File: src/rtl/uart_bus_sequencer_pkg.sv
// Shared definitions for the UART bus sequencer.
//   - Register-file addresses driven on uart_addr.
//   - Bit positions inside the STATUS register image.
//   - Sequencer FSM state encoding (also exported on the debug port).
//   - zext8: zero-extends a byte onto the 32-bit write-data bus.
package packages;

  // Register-file addresses
  localparam logic [3:0] STATUS_REG = 4'h0;
  localparam logic [3:0] DATA_REG   = 4'h1;
  localparam logic [3:0] CTRL_REG   = 4'h2;
  localparam logic [3:0] BAUD_REG   = 4'h3;

  // STATUS register bit positions
  localparam int ST_TX_FULL  = 5;
  localparam int ST_RX_FULL  = 4;
  localparam int ST_RX_EMPTY = 3;
  localparam int ST_PARITY   = 2;
  localparam int ST_STOP     = 1;
  localparam int ST_BUSY     = 0;

  typedef enum logic [3:0] {
    IDLE     = 4'd0,
    CFG_WAIT = 4'd1,
    CFG_OFF  = 4'd2,
    CFG_BAUD = 4'd3,
    CFG_CTRL = 4'd4,
    CFG_CHK  = 4'd5,
    RUN_POLL = 4'd6,
    RUN_TX   = 4'd7,
    RUN_RX   = 4'd8
  } seq_state_e;

  function automatic logic [31:0] zext8(input logic [7:0] b);
    return {24'b0, b};
  endfunction

endpackage

File: src/rtl/uart_bus_sequencer_if.sv
// Register-file bus between the sequencer (master) and the UART register
// file (slave).
//   uart_sel       master->slave  select; with DATA_REG and wr=0 it pops the RX FIFO
//   uart_wr_enable master->slave  write strobe
//   uart_addr      master->slave  register address (packages::*_REG)
//   wdata_mem      master->slave  write data
//   uart_data      slave->master  read data, combinational on uart_addr
interface uart_bus_sequencer_if;
  logic        uart_sel;
  logic        uart_wr_enable;
  logic [3:0]  uart_addr;
  logic [31:0] wdata_mem;
  logic [31:0] uart_data;

  modport master (
    output uart_sel,
    output uart_wr_enable,
    output uart_addr,
    output wdata_mem,
    input  uart_data
  );

  modport slave (
    input  uart_sel,
    input  uart_wr_enable,
    input  uart_addr,
    input  wdata_mem,
    output uart_data
  );
endinterface

File: src/rtl/uart_bus_sequencer.sv
// Autonomous master for the UART register-file bus.
// Configures the UART (disable, baud write, control write, read-back check),
// then moves bytes between the TX/RX streams and DATA_REG with round-robin
// arbitration and sticky line-error capture.
// Ports:
//   clock, reset             clock; asynchronous active-low reset
//   cfg_start/cfg_baud/cfg_ctrl  start pulse and configuration values
//   cfg_done, cfg_err, run   configuration result and traffic enable
//   tx_data/tx_valid/tx_ready    TX byte stream in
//   rx_data/rx_valid/rx_ready    RX byte stream out
//   err_flags, err_clr       sticky {parity, stop} errors and their clear
//   bus                      register-file bus (master modport)
//   state_dbg                current FSM state
//
// Stream handshakes: a producer holds tx_data stable while tx_valid=1; the
// byte is consumed in the single cycle where tx_ready=1. rx_data is held
// stable while rx_valid=1; the byte is consumed on a cycle with
// rx_valid && rx_ready and rx_valid drops on the following cycle.
module uart_bus_sequencer
  import packages::*;
#(
  parameter int CFG_TIMEOUT = 1024,
  parameter int TO_W        = 11
) (
  input  logic                 clock,
  input  logic                 reset,
  input  logic                 cfg_start,
  input  logic [15:0]          cfg_baud,
  input  logic [7:0]           cfg_ctrl,
  output logic                 cfg_done,
  output logic                 cfg_err,
  output logic                 run,
  input  logic [7:0]           tx_data,
  input  logic                 tx_valid,
  output logic                 tx_ready,
  output logic [7:0]           rx_data,
  output logic                 rx_valid,
  input  logic                 rx_ready,
  output logic [1:0]           err_flags,
  input  logic                 err_clr,
  uart_bus_sequencer_if.master bus,
  output seq_state_e           state_dbg
);

  localparam logic [TO_W-1:0] TO_LAST = TO_W'(CFG_TIMEOUT - 1);

  seq_state_e      state_q, state_d;
  logic [TO_W-1:0] to_cnt_q;
  logic [15:0]     baud_q;
  logic [7:0]      ctrl_q;
  logic            cfg_pend_q;
  logic            last_rx_q;   // 1: most recent grant went to RX

  logic [31:0] rd;
  logic        ctrl_match, tx_elig, rx_elig;
  logic        cfg_take, tx_grant, rx_grant;
  logic        cfg_accept_window, to_expire, chk_fail;

  // Next-cycle bus / strobe values, registered below
  logic        sel_d, wr_d, tx_ready_d;
  logic [3:0]  addr_d;
  logic [31:0] wdata_d;

  logic unused_data_hi;
  assign unused_data_hi = ^bus.uart_data[31:8];

  assign rd         = bus.uart_data;
  assign ctrl_match = (rd[7:0] == ctrl_q);
  // Status bits are meaningful only in states whose address is STATUS_REG
  assign tx_elig    = tx_valid && !rd[ST_TX_FULL];
  assign rx_elig    = !rd[ST_RX_EMPTY] && !rx_valid;
  assign to_expire  = (state_q == CFG_WAIT) && rd[ST_BUSY] && (to_cnt_q == TO_LAST);
  assign chk_fail   = (state_q == CFG_CHK) && !ctrl_match;
  assign state_dbg  = state_q;

  // cfg_start is sampled in IDLE and any RUN_* state; during a RUN_TX/RUN_RX
  // access it is remembered and acted on at the next RUN_POLL.
  assign cfg_accept_window = (state_q == IDLE) || (state_q == RUN_POLL) ||
                             (state_q == RUN_TX) || (state_q == RUN_RX);

  // State register
  always_ff @(posedge clock or negedge reset) begin
    if (!reset) state_q <= IDLE;
    else        state_q <= state_d;
  end

  // Next-state logic and arbitration
  always_comb begin
    state_d  = state_q;
    cfg_take = 1'b0;
    tx_grant = 1'b0;
    rx_grant = 1'b0;
    case (state_q)
      IDLE: begin
        if (cfg_start) begin
          state_d  = CFG_WAIT;
          cfg_take = 1'b1;
        end
      end
      CFG_WAIT: begin
        if (!rd[ST_BUSY])  state_d = CFG_OFF;
        else if (to_expire) state_d = IDLE;
      end
      CFG_OFF:  state_d = CFG_BAUD;
      CFG_BAUD: state_d = CFG_CTRL;
      CFG_CTRL: state_d = CFG_CHK;
      CFG_CHK:  state_d = ctrl_match ? RUN_POLL : IDLE;
      RUN_POLL: begin
        if (cfg_start || cfg_pend_q) begin
          state_d  = CFG_WAIT;
          cfg_take = 1'b1;
        end else if (tx_elig && rx_elig) begin
          tx_grant = last_rx_q;
          rx_grant = !last_rx_q;
        end else begin
          tx_grant = tx_elig;
          rx_grant = rx_elig;
        end
        if (tx_grant)      state_d = RUN_TX;
        else if (rx_grant) state_d = RUN_RX;
      end
      RUN_TX:  state_d = RUN_POLL;
      RUN_RX:  state_d = RUN_POLL;
      default: state_d = IDLE;
    endcase
  end

  // Output logic: bus access for the state being entered, so the registered
  // bus lines line up with the state that owns the access.
  always_comb begin
    sel_d      = 1'b0;
    wr_d       = 1'b0;
    addr_d     = STATUS_REG;
    wdata_d    = 32'h0;
    tx_ready_d = 1'b0;
    case (state_d)
      CFG_OFF: begin
        wr_d   = 1'b1;
        addr_d = CTRL_REG;
      end
      CFG_BAUD: begin
        wr_d    = 1'b1;
        addr_d  = BAUD_REG;
        wdata_d = {16'b0, baud_q};
      end
      CFG_CTRL: begin
        wr_d    = 1'b1;
        addr_d  = CTRL_REG;
        wdata_d = zext8(ctrl_q);
      end
      CFG_CHK: addr_d = CTRL_REG;
      RUN_TX: begin
        wr_d       = 1'b1;
        addr_d     = DATA_REG;
        wdata_d    = zext8(tx_data);
        tx_ready_d = 1'b1;
      end
      RUN_RX: begin
        sel_d  = 1'b1;
        addr_d = DATA_REG;
      end
      default: ;
    endcase
  end

  // Registered bus and stream strobes
  always_ff @(posedge clock or negedge reset) begin
    if (!reset) begin
      bus.uart_sel       <= 1'b0;
      bus.uart_wr_enable <= 1'b0;
      bus.uart_addr      <= STATUS_REG;
      bus.wdata_mem      <= 32'h0;
      tx_ready           <= 1'b0;
    end else begin
      bus.uart_sel       <= sel_d;
      bus.uart_wr_enable <= wr_d;
      bus.uart_addr      <= addr_d;
      bus.wdata_mem      <= wdata_d;
      tx_ready           <= tx_ready_d;
    end
  end

  // Configuration bookkeeping
  always_ff @(posedge clock or negedge reset) begin
    if (!reset) begin
      to_cnt_q   <= '0;
      baud_q     <= 16'h0;
      ctrl_q     <= 8'h0;
      cfg_pend_q <= 1'b0;
      run        <= 1'b0;
      cfg_done   <= 1'b0;
      cfg_err    <= 1'b0;
    end else begin
      // Counter is zero on entry to CFG_WAIT and counts each cycle spent there
      to_cnt_q <= (state_q == CFG_WAIT) ? to_cnt_q + TO_W'(1) : '0;
      if (cfg_start && cfg_accept_window) begin
        baud_q <= cfg_baud;
        ctrl_q <= cfg_ctrl;
      end
      if (state_q == RUN_POLL)
        cfg_pend_q <= 1'b0;
      else if (cfg_start && (state_q == RUN_TX || state_q == RUN_RX))
        cfg_pend_q <= 1'b1;
      cfg_done <= (state_q == CFG_CHK) && ctrl_match;
      if (cfg_take)
        run <= 1'b0;
      else if ((state_q == CFG_CHK) && ctrl_match)
        run <= 1'b1;
      if (cfg_take)
        cfg_err <= 1'b0;
      else if (to_expire || chk_fail)
        cfg_err <= 1'b1;
    end
  end

  // Byte traffic and error capture
  always_ff @(posedge clock or negedge reset) begin
    if (!reset) begin
      last_rx_q <= 1'b0;
      rx_valid  <= 1'b0;
      rx_data   <= 8'h0;
      err_flags <= 2'b00;
    end else begin
      if (tx_grant)      last_rx_q <= 1'b0;
      else if (rx_grant) last_rx_q <= 1'b1;
      if (state_q == RUN_RX) begin
        rx_valid <= 1'b1;
        rx_data  <= rd[7:0];
      end else if (rx_valid && rx_ready) begin
        rx_valid <= 1'b0;
      end
      // A new error in the same cycle as err_clr survives the clear
      err_flags <= (err_clr ? 2'b00 : err_flags) |
                   ((state_q == RUN_POLL) ? {rd[ST_PARITY], rd[ST_STOP]} : 2'b00);
    end
  end

endmodule
File: src/flat_wrapper.sv
// flat-port wrapper written by rule: the top's interface ports become plain ports
module uart_bus_sequencer_flat import packages::*;
#(
  parameter int CFG_TIMEOUT = 1024,
  parameter int TO_W        = 11
)
  (clock, reset, cfg_start, cfg_baud, cfg_ctrl, cfg_done, cfg_err, run, tx_data, tx_valid, tx_ready, rx_data, rx_valid, rx_ready, err_flags, err_clr, state_dbg, bus_uart_sel, bus_uart_wr_enable, bus_uart_addr, bus_wdata_mem, bus_uart_data);
  uart_bus_sequencer_if bus_i ();
  input  logic clock;
  input  logic reset;
  input  logic cfg_start;
  input  logic [15:0] cfg_baud;
  input  logic [7:0] cfg_ctrl;
  output logic cfg_done;
  output logic cfg_err;
  output logic run;
  input  logic [7:0] tx_data;
  input  logic tx_valid;
  output logic tx_ready;
  output logic [7:0] rx_data;
  output logic rx_valid;
  input  logic rx_ready;
  output logic [1:0] err_flags;
  input  logic err_clr;
  output seq_state_e state_dbg;
  output wire logic [$bits(bus_i.uart_sel)-1:0] bus_uart_sel;
  output wire logic [$bits(bus_i.uart_wr_enable)-1:0] bus_uart_wr_enable;
  output wire logic [$bits(bus_i.uart_addr)-1:0] bus_uart_addr;
  output wire logic [$bits(bus_i.wdata_mem)-1:0] bus_wdata_mem;
  input wire logic [$bits(bus_i.uart_data)-1:0] bus_uart_data;
  assign bus_uart_sel = bus_i.uart_sel;
  assign bus_uart_wr_enable = bus_i.uart_wr_enable;
  assign bus_uart_addr = bus_i.uart_addr;
  assign bus_wdata_mem = bus_i.wdata_mem;
  assign bus_i.uart_data = bus_uart_data;
  uart_bus_sequencer #(.CFG_TIMEOUT(CFG_TIMEOUT), .TO_W(TO_W)) u_core (.clock(clock), .reset(reset), .cfg_start(cfg_start), .cfg_baud(cfg_baud), .cfg_ctrl(cfg_ctrl), .cfg_done(cfg_done), .cfg_err(cfg_err), .run(run), .tx_data(tx_data), .tx_valid(tx_valid), .tx_ready(tx_ready), .rx_data(rx_data), .rx_valid(rx_valid), .rx_ready(rx_ready), .err_flags(err_flags), .err_clr(err_clr), .bus(bus_i), .state_dbg(state_dbg));
endmodule
File: config.mk
export PLATFORM = asap7
export DESIGN_NAME = uart_bus_sequencer_flat
export DESIGN_NICKNAME = d
export VERILOG_FILES = /design/src/rtl/uart_bus_sequencer_pkg.sv /design/src/rtl/uart_bus_sequencer_if.sv /design/src/rtl/uart_bus_sequencer.sv /design/src/flat_wrapper.sv
export SDC_FILE = /design/constraint.sdc
export NUM_CORES = 1
export LEC_CHECK = 0
export BUFFER_PORTS_ARGS = -buffer_cell BUFx4_ASAP7_75t_R
export CELL_PAD_IN_SITES_DETAIL_PLACEMENT = 2
export CELL_PAD_IN_SITES_GLOBAL_PLACEMENT = 2
export CORE_MARGIN = 1.5
export CORE_UTILIZATION = 34
export CORNER = TC
export CTS_CLUSTER_SIZE = 14
export DETAILED_ROUTE_END_ITERATION = 8
export PLACE_DENSITY_LB_ADDON = 0.1
export RECOVER_POWER = 100
export SETUP_SLACK_MARGIN = 5.0
export SLEW_MARGIN = 20
export SYNTH_ARGS = -nofsm -noshare
export SYNTH_HDL_FRONTEND = slang
export SYNTH_SLANG_ARGS = --single-unit
File: constraint.sdc
# times in ps, capacitances in fF
create_clock -name clock -period 299 [get_ports clock]
set_input_delay 59.8 -clock clock [delete_from_list [all_inputs] [get_ports clock]]
set_output_delay 59.8 -clock clock [all_outputs]
set_load 5 [all_outputs]
==> results.cfg <==
[cells_and_area]
nFillCells = 1008
drive_gt1_share_pct = 30.9
antenna_cells = 0
syn2layout_area_growth_pct = 28.1
final_nets = 593

[sta]
post-route-period-util_pct = 93.6
rsz0062_at_grt = false
tightest_slew_ps = 355
setup_tns_ps = 0
maxSlewViolCount = 76
slew_headroom_pct = -10.8
post-route-min-period_ps = 280
hold_violations = 0
fin_skew_ps = 4.14
finalHoldWorstSlack_ps = 18.8
setup_viol = 0
fmax_mhz = 3570

[synthesis]
yosysWarnings = 1
synth_top_area_share_pct = 52.9
ys_seq_area_share_pct = 52.9
synth_area_um2 = 53.7
ys_types = 33
yosys.area.top_type = DFFASRHQNx1
yosys-top-cells-count = DFFASRHQNx1 (75), INVx1 (62), AO21x1 (41)
syn_inst = 362
synth_seq_cells = 75
synthArstFlopShare_pct = 100
synthFlopType = DFFASRHQNx1
synth_most_common_cell = DFFASRHQNx1
synth_area_per_cell_um2 = 0.148
yosys-top-cells-area = DFFASRHQNx1 (53%), AO21x1 (6.7%), INVx1 (5.0%), AOI21x1 (4.8%), BUFx2 (3.7%)

[placement]
place_congestion = 0.521
io_buffers = 84
hpwl_um = 968

[worst_hold_path]
min_path_type = in2reg

[route]
wl_per_cell_um = 2.04
wl_m3_um = 601
viasPerCell = 5.95
routed_wirelength_um = 1270
routedLengthm2_um = 498
drt-initial-drc-count = 56
via_count = 3692
firstDrtPassIters = 4
ant_nets = 0
drc = 0
m4_length_um = 88

[pwr]
p_int_uw = 739
p_sw_uw = 467
pwr-share-comb_pct = 45.4
seq_power_share_pct = 36.6
p_clk_share_pct = 18.0
power_leakage_uw = 0.0480
ir_drop_uv = 3360
p_per_area_mw_per_mm2 = 17500
switching_share_pct = 38.7

[floorplanning]
start_util_pct = 34.5
core-area_um2 = 156
fp.dieH_um = 15.6
io_pins = 127
fp-row-count = 46
dieArea_um2 = 242
dieWidth_um = 15.6

[worst_setup_path]
start_kind = register
cpLargestDelayFamily = simple AND/OR/NAND/NOR gates
cp_max_fo = 12
critPathKind = reg2reg
path_cells = AND2x2, AND4x1, AND3x1, AO222x2
worstSetupEndpointType = register
max_stage_delay_ps = 82
critPathRequiredTime_ps = 346
critPathSlowestCell = DFFASRHQNx1
cp.arrival_ps = 327
cp.buffers_inverters = 0

[clock_tree]
h-tree-depth = 3
clk_pin_slew_ps = 25
cts_buffers = 9
cts_buffer_depth = 2
insertion_delay_ps = 65
cts_sinks = 75
root_buffer = BUFx4
cts_tree = built

[status]
outcome = complete, but fails checks
violations = max-slew violations

[flow_run]
cap_viol_max_count = 0

[global_route]
grt_pass1_wl_um = 2020
grt_overflow = 0
grtUsageTotal_pct = 6.59
grt_pass1_vias = 3770
grt_max_degree = 76
## flip-flops by register name, indices dropped and copies added, names as in the netlist, 2 cells and up
register	cells
u_core.state_dbg	3
u_core.err_flags	2
u_core.bus.wdata_mem	16
u_core.bus.uart_addr	2
u_core.to_cnt_q	11
u_core.ctrl_q	8
u_core.baud_q	16
u_core.rx_data	8
## cell type report
class	count	area, um^2	area share, %
well taps	92	2.68	3.90
clock inverters	2	0.160	0.233
flip-flops and latches	75	28.4	41.3
inverters	65	2.90	4.22
multi-input cells	182	19.2	27.9
tie cells	93	4.07	5.91
clock buffers	14	1.78	2.58
repair buffers	97	9.61	14.0
## cells by family after synthesis
| logic type | after synthesis | synth area share [%] |
|---|---|---|
| xor gates and xnor gates | 11 | 3.28 |
| other | 2 | 0.163 |
| DFF | 75 | 52.9 |
| AOI/OAI and AO/OA | 86 | 17.9 |
| and+or+nand+nor | 85 | 14.5 |
| buffers and inverters | 103 | 11.2 |
## power by group through the flow
| stage | Clock (uW) | Sequential (uW) | Combinational, uW |
|---|---|---|---|
| final | 217 | 441 | 548 |
| after global routing | 232 | 449 | 578 |
| after CTS | 222 | 443 | 550 |
| after detailed placement | 0 | 451 | 549 |
| after global placement | 0 | 449 | 542 |
| after floorplan | 0 | 433 | 428 |
## placed cells by master (no fill, tap or decap), drive strengths merged, types with 5 or more instances in the layout
cell	count
BUF	111
XOR2	10
NOR2	20
OR4	8
NAND2	10
TIELO	18
OR3	7
DFFASRHQN	75
AND4	7
AOI21	22
OA21	5
TIEHI	75
OR2	5
AND3	16
INV	67
AO222	8
AND2	11
AO21	41
## metal layers
layer	track usage (%)	share of wire, %	vias to the layer above
M4	2.32	7.0	74
M2	14.2	39	2045
M3	12.7	47	182
M5	3.10	6.0	2
M6	0	0	0
M7	0	0	-
M1	-	-	1389
## final timing paths
path / endpoint / slack, ps / start / depth (start not counted)
min in group asynchronous: u_core.baud_q[8]$_DFFE_PN0P_ / 55 / reset / 1
max in group asynchronous: u_core.cfg_pend_q$_DFFE_PN0P_ / 164 / reset / 1
min reg2reg: u_core.bus.wdata_mem[9]$_DFF_PN0_ / 60 / u_core.baud_q[9]$_DFFE_PN0P_ / 1
max reg2reg: u_core.bus.wdata_mem[2]$_DFF_PN0_ / 19 / u_core.state_dbg[0]$_DFF_PN0_ / 4
max: u_core.bus.wdata_mem[2]$_DFF_PN0_ / 19 / u_core.state_dbg[0]$_DFF_PN0_ / 4
min: u_core.baud_q[14]$_DFFE_PN0P_ / 19 / cfg_baud[14] / 2
## per-stage QoR
stage	cells	utilization, %	setup WS (ps)	cell area, um^2	power (uW)
3_3_place_gp	602	42.9	19.8	66.8	992
4_1_cts	618	44.2	8.77	68.7	1220
2_1_floorplan	453	-	49.7	57.7	862
5_1_grt	620	44.2	7.87	68.8	1260
3_5_place_dp	602	42.9	19.1	66.8	1000
6_report	620	44.2	19.1	68.8	1210
## what timing repair did
item,4_1_cts,5_1_grt
setup buffers,0,2
hold buffers,0,0
gates resized for setup,0,0
setup endpoints to repair,0,1
(Power assumes the default switching activity.)
